## config.mk

```make
export PLATFORM = ihp-sg13g2
export DESIGN_NAME = fifo_flex
export DESIGN_NICKNAME = d
export VERILOG_FILES = /design/src/rtl/fifo_flex.sv
export SDC_FILE = /design/constraint.sdc
export NUM_CORES = 1
export LEC_CHECK = 0
export BUFFER_PORTS_ARGS = -buffer_cell sg13g2_buf_2
export CAP_MARGIN = 5
export CORE_MARGIN = 20
export CORE_UTILIZATION = 45
export DETAILED_ROUTE_END_ITERATION = 7
export HOLD_SLACK_MARGIN = 0.08
export MAX_ROUTING_LAYER = Metal4
export PLACE_DENSITY = 0.75
export SYNTH_ARGS = -nofsm -noshare
export SYNTH_HDL_FRONTEND = slang
export SYNTH_SLANG_ARGS = --single-unit
```

## constraint.sdc

```tcl
create_clock -name clk -period 1.69 [get_ports clk]
set_clock_uncertainty 0.1 [all_clocks]
set_input_delay 0.507 -clock clk [delete_from_list [all_inputs] [get_ports clk]]
set_output_delay 0.507 -clock clk [all_outputs]
set_load 0.05 [all_outputs]
```

## src/rtl/fifo_flex.sv

```systemverilog
// Single-clock FIFO with arbitrary depth, standard or first-word fall-through
// read, fill count, almost-full/almost-empty thresholds, sticky error flags
// and a synchronous flush. Dropped accesses only raise the sticky flags.
module fifo_flex #(
  parameter int WORD_WDT   = 64,
  parameter int FIFO_DEPTH = 8,
  parameter int FWFT       = 0,
  parameter int AF_THRESH  = 6,
  parameter int AE_THRESH  = 1,
  localparam int CNT_WDT   = $clog2(FIFO_DEPTH + 1)
) (
  input  logic                clk,
  input  logic                rst_n,
  input  logic                flush,
  input  logic                fifo_wr,
  input  logic [WORD_WDT-1:0] in_word,
  output logic                fifo_full,
  output logic                fifo_almost_full,
  input  logic                fifo_rd,
  output logic [WORD_WDT-1:0] out_word,
  output logic                out_valid,
  output logic                fifo_empty,
  output logic                fifo_almost_empty,
  output logic [CNT_WDT-1:0]  fifo_cnt,
  output logic                err_ovf,
  output logic                err_udf
);

  localparam int PTR_WDT = (FIFO_DEPTH > 1) ? $clog2(FIFO_DEPTH) : 1;
  localparam logic [PTR_WDT-1:0] PTR_LAST = PTR_WDT'(FIFO_DEPTH - 1);
  localparam logic [CNT_WDT-1:0] CNT_FULL = CNT_WDT'(FIFO_DEPTH);
  localparam logic [CNT_WDT-1:0] CNT_AF   = CNT_WDT'(AF_THRESH);
  localparam logic [CNT_WDT-1:0] CNT_AE   = CNT_WDT'(AE_THRESH);

  if (FIFO_DEPTH < 2 || AE_THRESH < 0 || AE_THRESH >= AF_THRESH || AF_THRESH > FIFO_DEPTH)
  begin : g_bad_param
    $error("fifo_flex: need FIFO_DEPTH>=2 and 0 <= AE_THRESH < AF_THRESH <= FIFO_DEPTH");
  end

  logic [WORD_WDT-1:0] mem_q [FIFO_DEPTH];

  logic [PTR_WDT-1:0]  wr_ptr_q, wr_ptr_d;
  logic [PTR_WDT-1:0]  rd_ptr_q, rd_ptr_d;
  logic [CNT_WDT-1:0]  cnt_q, cnt_d;
  logic [WORD_WDT-1:0] rd_word_q, rd_word_d;
  logic                rd_valid_q, rd_valid_d;
  logic                ovf_q, ovf_d;
  logic                udf_q, udf_d;

  logic wr_acc;
  logic rd_acc;

  // Flags depend only on the registered count.
  assign fifo_full         = (cnt_q == CNT_FULL);
  assign fifo_empty        = (cnt_q == '0);
  assign fifo_almost_full  = (cnt_q >= CNT_AF);
  assign fifo_almost_empty = (cnt_q <= CNT_AE);
  assign fifo_cnt          = cnt_q;
  assign err_ovf           = ovf_q;
  assign err_udf           = udf_q;

  // Flush swallows any access in the same cycle, so it gates acceptance here.
  assign wr_acc = fifo_wr & ~fifo_full  & ~flush;
  assign rd_acc = fifo_rd & ~fifo_empty & ~flush;

  // Next-state: pointers wrap by explicit compare since depth need not be 2^n.
  always_comb begin
    wr_ptr_d   = wr_ptr_q;
    rd_ptr_d   = rd_ptr_q;
    cnt_d      = cnt_q;
    rd_word_d  = rd_word_q;
    rd_valid_d = 1'b0;
    ovf_d      = ovf_q;
    udf_d      = udf_q;
    if (flush) begin
      wr_ptr_d = '0;
      rd_ptr_d = '0;
      cnt_d    = '0;
      ovf_d    = 1'b0;
      udf_d    = 1'b0;
    end else begin
      if (wr_acc) wr_ptr_d = (wr_ptr_q == PTR_LAST) ? '0 : wr_ptr_q + 1'b1;
      if (rd_acc) begin
        rd_ptr_d   = (rd_ptr_q == PTR_LAST) ? '0 : rd_ptr_q + 1'b1;
        rd_word_d  = mem_q[rd_ptr_q];
        rd_valid_d = 1'b1;
      end
      cnt_d = cnt_q + CNT_WDT'(wr_acc) - CNT_WDT'(rd_acc);
      if (fifo_wr & fifo_full)  ovf_d = 1'b1;
      if (fifo_rd & fifo_empty) udf_d = 1'b1;
    end
  end

  // Control and read-data registers with asynchronous reset.
  always_ff @(posedge clk or negedge rst_n) begin
    if (!rst_n) begin
      wr_ptr_q   <= '0;
      rd_ptr_q   <= '0;
      cnt_q      <= '0;
      rd_word_q  <= '0;
      rd_valid_q <= 1'b0;
      ovf_q      <= 1'b0;
      udf_q      <= 1'b0;
    end else begin
      wr_ptr_q   <= wr_ptr_d;
      rd_ptr_q   <= rd_ptr_d;
      cnt_q      <= cnt_d;
      rd_word_q  <= rd_word_d;
      rd_valid_q <= rd_valid_d;
      ovf_q      <= ovf_d;
      udf_q      <= udf_d;
    end
  end

  // Storage array is not reset; contents are meaningless after reset.
  always_ff @(posedge clk) begin
    if (wr_acc) mem_q[wr_ptr_q] <= in_word;
  end

  // FWFT shows the head word directly; it is forced to zero while empty so the
  // output is defined out of reset even though the array is not.
  if (FWFT != 0) begin : g_fwft
    assign out_word  = fifo_empty ? '0 : mem_q[rd_ptr_q];
    assign out_valid = ~fifo_empty;
  end else begin : g_std
    assign out_word  = rd_word_q;
    assign out_valid = rd_valid_q;
  end

`ifndef SYNTHESIS
  // Simulation-only sanity checks on count range and flag definedness.
  always @(posedge clk) begin
    if (rst_n) begin
      assert (cnt_q <= CNT_FULL) else $error("fifo_flex: count exceeds depth");
      assert (!$isunknown({fifo_full, fifo_empty, fifo_almost_full, fifo_almost_empty,
                           ovf_q, udf_q, out_valid}))
        else $error("fifo_flex: unknown value on a flag");
    end
  end
`endif

endmodule

```

# --- After elaboration in Yosys (flattened, before gate mapping) ---
# Memory sizes are Yosys's and may differ from the RTL's. A register that Yosys moved wholly into a read port is not among the register bits.
# Index checks and enable logic that the tools add are counted.
totals:
  ff_bits: 13
  ramBits: 512
  output_inout_bits: 75
  n_memories: 1
memory_table:
  columns: ["memory", "depth", "width", "read_ports", "rd_clocked_by_memory_dff", "wr", "line", "text"]
  rows:
  - ["mem_q", 8, 64, 1, 1, 1, "40", "logic [WORD_WDT-1:0] mem_q [FIFO_DEPTH];"]
op_classes:
  add_sub_neg: 4
  order_cmp: 2
  eq_ne: 3
  n_mux: 15
  n_bitwise: 9
  reduce_logical: 7
op_table:
  columns: ["cell", "n"]
  rows:
  - ["$mux 3", 6]
  - ["$mux 1", 8]
  - ["$reduce_bool 2->1", 4]
  - ["$add 3x1->3 const B", 2]
  - ["$and 1x1->1", 6]
  - ["$eq 3x3->1 const B", 2]
  - ["$add 4x1->4", 1]
  - ["$eq 4x4->1 const B", 1]
  - ["$ge 4x3->1 const B", 1]
  - ["$le 4x1->1 const B", 1]
  - ["$logic_not 4->1", 1]
  - ["$mux 4", 1]
  - ["$sub 4x1->4", 1]
  - ["$not 1->1", 3]
  - ["$reduce_and 2->1", 1]
  - ["$logic_not 1->1", 1]

# --- Depth between registers and ports, before layout ---
# Gate-level depths: netlist (run 1).
logic_depth:
  depth_word: 7
  mapped_depth: 9
  mapped_depth_nobuf: 4

# --- Worst setup path before layout (run 1) ---
# OpenSTA, ideal clock, no wires.
synth_timing:
  path_type: "input to register"
  start: "input fifo_wr"
  end: "memory mem_q[5][10]"
  setup_time_ns: 0.118
  arrival_time_ns: 1.390
  setup_slack_ns: 0.082
  stages: 8
  n_path_buf: 4
  cell_sequence: "buf_4 -> nor2b_1 -> o21ai_1 -> buf_8 -> or4_2 -> buf_16 -> buf_16 -> mux2_1"
synth_via:
  elab_chain_cells: 4
synth_rtl:
  columns: ["item", "line", "text"]
  rows:
  - ["start: declaration", "15", "input logic fifo_wr,"]
  - ["$and 1x1->1 (2 in series)", "63", "assign wr_acc = fifo_wr & ~fifo_full & ~flush;"]
  - ["$mux 1", "117", "if (wr_acc) mem_q[wr_ptr_q] <= in_word;"]
  - ["$mux 1 (not written as such)", "117", null]
  - ["end: declaration", "40", null]
# Every way passes these cells.

# --- Final worst setup path (run 1) ---
layout_timing:
  start: "register cnt_q[0], in the netlist fifo_cnt[0]"
  end: "memory mem_q[6][45]"
layout_via:
  elab_chain_cells: 6
layout_rtl:
  columns: ["item", "line", "text"]
  rows:
  - ["start: declaration", "44", "logic [CNT_WDT-1:0] cnt_q, cnt_d;"]
  - ["start signal: assignment", "107", "cnt_q <= cnt_d;"]
  - ["$eq 4x4->1", "54", "assign fifo_full = (cnt_q == CNT_FULL);"]
  - ["$not 1->1", "63", null]
  - ["$and 1x1->1 (2 in series)", "63", null]
  - ["$mux 1", "117", null]
  - ["$mux 1 (not written as such)", "117", null]
# Every way passes these cells.

==> results of run 1 <==
[per-stage QoR]
stage           util  worst slack [ns]  hold WS [ns]
3_3_place_gp   0.500            -0.165         0.182
5_1_grt        0.541           -0.0406         0.207
2_1_floorplan      -            0.0825         0.199
6_report       0.541            0.0946         0.182
4_1_cts        0.540            0.0129         0.187
3_5_place_dp   0.500            -0.183         0.179
[worst max-delay path: stages, from the launching register on]
cell      delay [ns]
dfrbpq_1        0.22
or3_1           0.15
o21ai_1         0.12
buf_4           0.12
buf_1           0.08
nor4_2          0.13
buf_4           0.21
buf_1           0.14
mux2_1          0.18
[metal layers]
metal   GRT usage  up-vias
Metal5          -        -
Metal4   0.000679        0
Metal3      0.124       82
Metal2      0.190     6822
Metal1          -     7998
[kinds of logic after synthesis]
group	count (synthesis)
multiplexers	897
flip-flops	589
buffers and inverters	197
AND/OR/NAND/NOR	39
AO/OA/AOI/OAI	20
XOR/XNOR	5
other	1
[cells in the final DEF, fill, tap and decap left out, drive strengths merged]
cell / instances
nand3: 4
dfrbpq: 589
tiehi: 512
a21oi: 9
o21ai: 7
xor2: 3
nand3b: 2
nor4: 6
a221oi: 2
inv: 8
nor2b: 3
or4: 2
nor2: 8
nand2b: 2
buf: 493
nand4: 2
xnor2: 2
or3: 3
nor3: 2
mux4: 64
nand2: 3
or2: 2
a21o: 2
mux2: 833
[flip-flops by register name, summed over array words and instances, names as in the netlist]
signal and flops:
rd_ptr_q 3, mem_q 512, err_ovf 1, wr_ptr_q 3, err_udf 1, out_valid 1, fifo_cnt 4, out_word 64
[path summary, 6_finish.rpt]
path / startpoint / end / slack [ns] / depth (start not counted)
setup / recovery: fifo_cnt[0] / mem_q[6][45] / 0.09 / 8
hold / removal: err_udf / err_udf / 0.18 / 2
setup reg to reg: fifo_cnt[0] / mem_q[6][45] / 0.09 / 8
hold reg to reg: err_udf / err_udf / 0.18 / 2
max in group asynchronous: rst_n / out_word[25] / 0.81 / 3
min in group asynchronous: rst_n / fifo_cnt[3] / 0.37 / 1
[final cells by class]
cell class	count	area (µm²)
Clock buffer	98	4420
Fill cell	5524	51400
Inverter	8	49.0
Multi-Input combinational cell	961	18300
Sequential cell	589	28900
Tie cell	512	3720
Timing Repair Buffer	395	5180
[power groups by stage]
stage	sequential, mW	clock [mW]	combinational, mW
2_1_floorplan	24.3	0	3.60
3_3_place_gp	23.3	0	6.11
3_5_place_dp	23.4	0	6.19
4_1_cts	23.3	12.7	6.25
5_1_grt	23.4	13.2	6.63
6_report	23.2	12.5	6.19
[timing repair]
| action | CTS | global route |
|---|---|---|
| setup buffers | 1 | 3 |
| hold buffers | 0 | 0 |
| endpoints found under the setup margin | 2 | 36 |
| resized for setup | 7 | 2 |
| pin swaps | 1 | 3 |
==> flow_summary.ini, run 1 <==
[sta]
min_period_ns = 1.60
min_period_over_period = 0.944
rsz0062_at_grt = true
finalHoldViolations = 0
drv_fanout = 1
setup_viol = 0
slew_violations = 0
tightest_slew_ns = 0.341
setup-tns-final_ns = 0
fmax_ghz = 0.627
slew-limit-headroom = 0.864

[drt]
drtIter0Drc = 485
wl_per_cell_um = 32.8
dr.pass1.iters = 4
final_antenna_net_count = 0
dr.max_layer_used = Metal4
wl_metal3_mm = 36.9
drt_wl_total_mm = 84.0
metal4WireLength_um = 537
routedLengthmetal2_mm = 46.6
dr_total_vias = 14900
vias_per_cell = 5.81
drc = 0

[worst_setup_path]
cp.arrival_ns = 1.70
cp.required_ns = 1.80
crit_path_start_kind = register
critPathCaptureType = register
path_class = reg -> reg
cp_max_fo = 8

[logic_synthesis]
synth_cells = 1748
synth_comb_area_leader = multiplexers
netlist_area_um2 = 51000
synthMuxAreaShare = 0.344
synth_ff_type = dfrbpq_1
synthTopCellsByCount = 829 x mux2_1, 589 x dfrbpq_1, 95 x buf_2, 64 x mux4_1, 52 x buf_16
synth_cell_types = 31
synth-xor-area-share = 0.00142
synth_top_area_frac = 0.565
synth-simple-area-share = 0.00882
synth-compound-area-share = 0.00391
syn_avg_cell_area_um2 = 29.2
synth_most_common_cell = mux2_1
yosysWarnings = 1
yosysSeqAreaShare = 0.565
ys_ff_latch = 589
synth_top_cells_by_area = dfrbpq_1 57%, mux2_1 29%, mux4_1 4.8%
yosys.area.top_type = dfrbpq_1

[status]
status = finished with violations
violations = max-fanout violations

[placement]
placed_cell_area_um2 = 56000
globalplace.congestion = 0.598
hpwlAfterDp_mm = 63.1
dp_cells = 2461
port_buffers = 143

[clock_network]
clk_pin_slew_worst_paths_ns = 0.03
cts.sinks = 589
clock_path_buffers = 3
cts_buffers = 91
cts_root_buffer = buf_16
cts.htree.levels = 4
clk_latency_ns = 0.34
cts_tree = built

[global_routing]
grt_usage = 0.107
grt_pass1_wl_mm = 129
grt_pass1_vias = 17100
grt_max_degree = 17
grt_antenna_before_repair = 0
grt-ovfl-total = 0

[final_layout]
drive_gt1_frac = 0.166
area_growth_pct = 18.6
finalNonFillerCells = 2563
diodes = 0
nets = 2627
design_area_um2 = 60500

[hold_path]
min_path_type = reg -> reg

[flow_run]
maxCapViolations = 0

[power]
irDropWorstVdd_uv = 10500
pwr_density_cell_nw_per_um2 = 693
p_int_mw = 34.0
power.total_mw = 41.9
p_comb_frac = 0.148
p_sw_mw = 7.99
clockPowerShare = 0.299
p_seq_frac = 0.554
switching_share = 0.190
p_leak_nw = 3720

[die]
die_w_um = 377
nWellTaps = 0
fp-row-count = 88
dieArea_um2 = 142000
io_pins = 144
initial_core_util = 0.456
die_h_um = 377
core_area_um2 = 112000
Note: power is estimated with default switching activity, not from simulation.
==> inputs of run 2 (changes only) <==
- RECOVER_POWER: default -> 50
==> flow_summary.ini, run 2 (same netlist as run 1, synthesis figures left out) <==
[clock_network]
cts.htree.levels = 4
cts_root_buffer = buf_16
clk_latency_ns = 0.34
clock_path_buffers = 3
cts_tree = built
cts.sinks = 589
clk_pin_slew_worst_paths_ns = 0.03
cts_buffers = 91

[hold_path]
min_path_type = reg -> reg
holdCritStartpoint = err_udf

[global_routing]
grt-ovfl-total = 0
grt_usage = 0.107
grt_pass1_vias = 17100
grt_pass1_wl_mm = 129
grt_max_degree = 17
grt_antenna_before_repair = 0

[worst_setup_path]
cp_max_fo = 8
crit_path_start_kind = register
slowest_stage = dfrbpq_1
cp.arrival_ns = 1.70
path_class = reg -> reg
cp_top_family = buffers and inverters
critPathCaptureType = register
worstReg2RegStart = fifo_cnt[0]
crit_start = fifo_cnt[0]
cp.required_ns = 1.80
cp.buffers_inverters = 4
max_stage_delay_ns = 0.22
crit_chain = or3_1 -> o21ai_1 -> buf_4 -> buf_1 -> nor4_2 -> buf_4 -> buf_1 -> mux2_1

[final_layout]
nFillCells = 5536
largest_reg_flops = 512
top_register = mem_q
area_growth_pct = 18.3
diodes = 0
nets = 2627
layout_commonest_cell = mux2_1
final_cell_mix = 829 x mux2_1, 587 x dfrbpq_1, 512 x tiehi
drive_gt1_frac = 0.162

[power]
irDropWorstVdd_uv = 9120
p_leak_nw = 3720
pwr_density_cell_nw_per_um2 = 694

[flow_run]
maxCapViolations = 0

[sta]
fmax_ghz = 0.628
setup-tns-final_ns = 0
drv_fanout = 1
min_period_ns = 1.59
slew_violations = 0
tightest_slew_ns = 0.346
min_period_over_period = 0.943
slew-limit-headroom = 0.862
holdWs_ns = 0.182
rsz0062_at_grt = true
setup_viol = 0
finalHoldViolations = 0

[drt]
dr.pass1.iters = 4
vias_per_cell = 5.81
wl_per_cell_um = 32.8
final_antenna_net_count = 0
drc = 0
drtIter0Drc = 462
drt_wl_total_mm = 84.0
dr_total_vias = 14900

[die]
die_h_um = 377
core_area_um2 = 112000
die_w_um = 377
dieArea_um2 = 142000
io_pins = 144
fp-row-count = 88
nWellTaps = 0
initial_core_util = 0.456

[status]
status = finished with violations
violations = max-fanout violations

[placement]
hpwlAfterDp_mm = 63.1
port_buffers = 143
globalplace.congestion = 0.598
==> run 2: cell types whose count changed in the layout (fill, tap and decap cells not counted) <==
cell / delta
buf_1: +9
buf_2: -3
buf_8: -5
buf_16: -1
==> run 2: power by group <==
part	switching [mW]	internal (mW)	total (mW)
registers	0.883	22.3	23.2
logic	2.95	3.23	6.18
clock network	4.15	8.37	12.5
total	7.99	33.9	41.9
==> run 2: cell type report <==
cell class / count / area, µm² / share of cell area
Clock buffer: 98 / 4420 / 0.0733
Inverter: 8 / 49.0 / 0.000811
Timing Repair Buffer: 395 / 5050 / 0.0837
Tie cell: 512 / 3720 / 0.0615
Multi-Input combinational cell: 961 / 18300 / 0.303
Sequential cell: 589 / 28900 / 0.478
==> run 2: repair_timing <==
action | in CTS | in global routing
pin swaps | 1 | 3
endpoints found under the setup margin | 2 | 36
hold endpoints to repair | 0 | 0
hold buffers | 0 | 0
gates cloned | 0 | 0
resized for setup | 7 | 2
setup buffers | 1 | 3
==> run 2: final timing paths <==
path / end / slack, ns / depth (start not counted)
worst max-delay path: mem_q[6][45] / 0.1 / 8
worst min-delay path: err_udf / 0.18 / 2
worst max register to register: mem_q[6][45] / 0.1 / 8
worst min register to register: err_udf / 0.18 / 2
max in group asynchronous: out_word[31] / 0.11 / 4
min in group asynchronous: fifo_cnt[3] / 0.43 / 1
==> run 2: per-stage QoR <==
step	setup slack (ns)	util	total power [mW]	std cells	area [µm²]
2_1_floorplan	0.0825	-	27.9	2259	54700
3_3_place_gp	-0.165	0.500	29.4	2461	56000
3_5_place_dp	-0.183	0.500	29.6	2461	56000
4_1_cts	0.0129	0.540	42.2	2560	60500
5_1_grt	-0.0406	0.540	43.2	2563	60400
6_report	0.0968	0.540	41.9	2563	60400
==> run 2: worst reg2reg max path: stages (launching register included) <==
cell	delay (ns)
dfrbpq_1	0.22
or3_1	0.15
o21ai_1	0.12
buf_4	0.12
buf_1	0.08
nor4_2	0.13
buf_4	0.21
buf_1	0.15
mux2_1	0.18
==> run 2: layer usage <==
layer	GRT usage	vias up	wire length [µm]
Metal2	0.190	6830	46600
Metal3	0.124	75	37000
Metal1	-	7997	-
Metal5	-	-	0
Metal4	0.000679	0	461
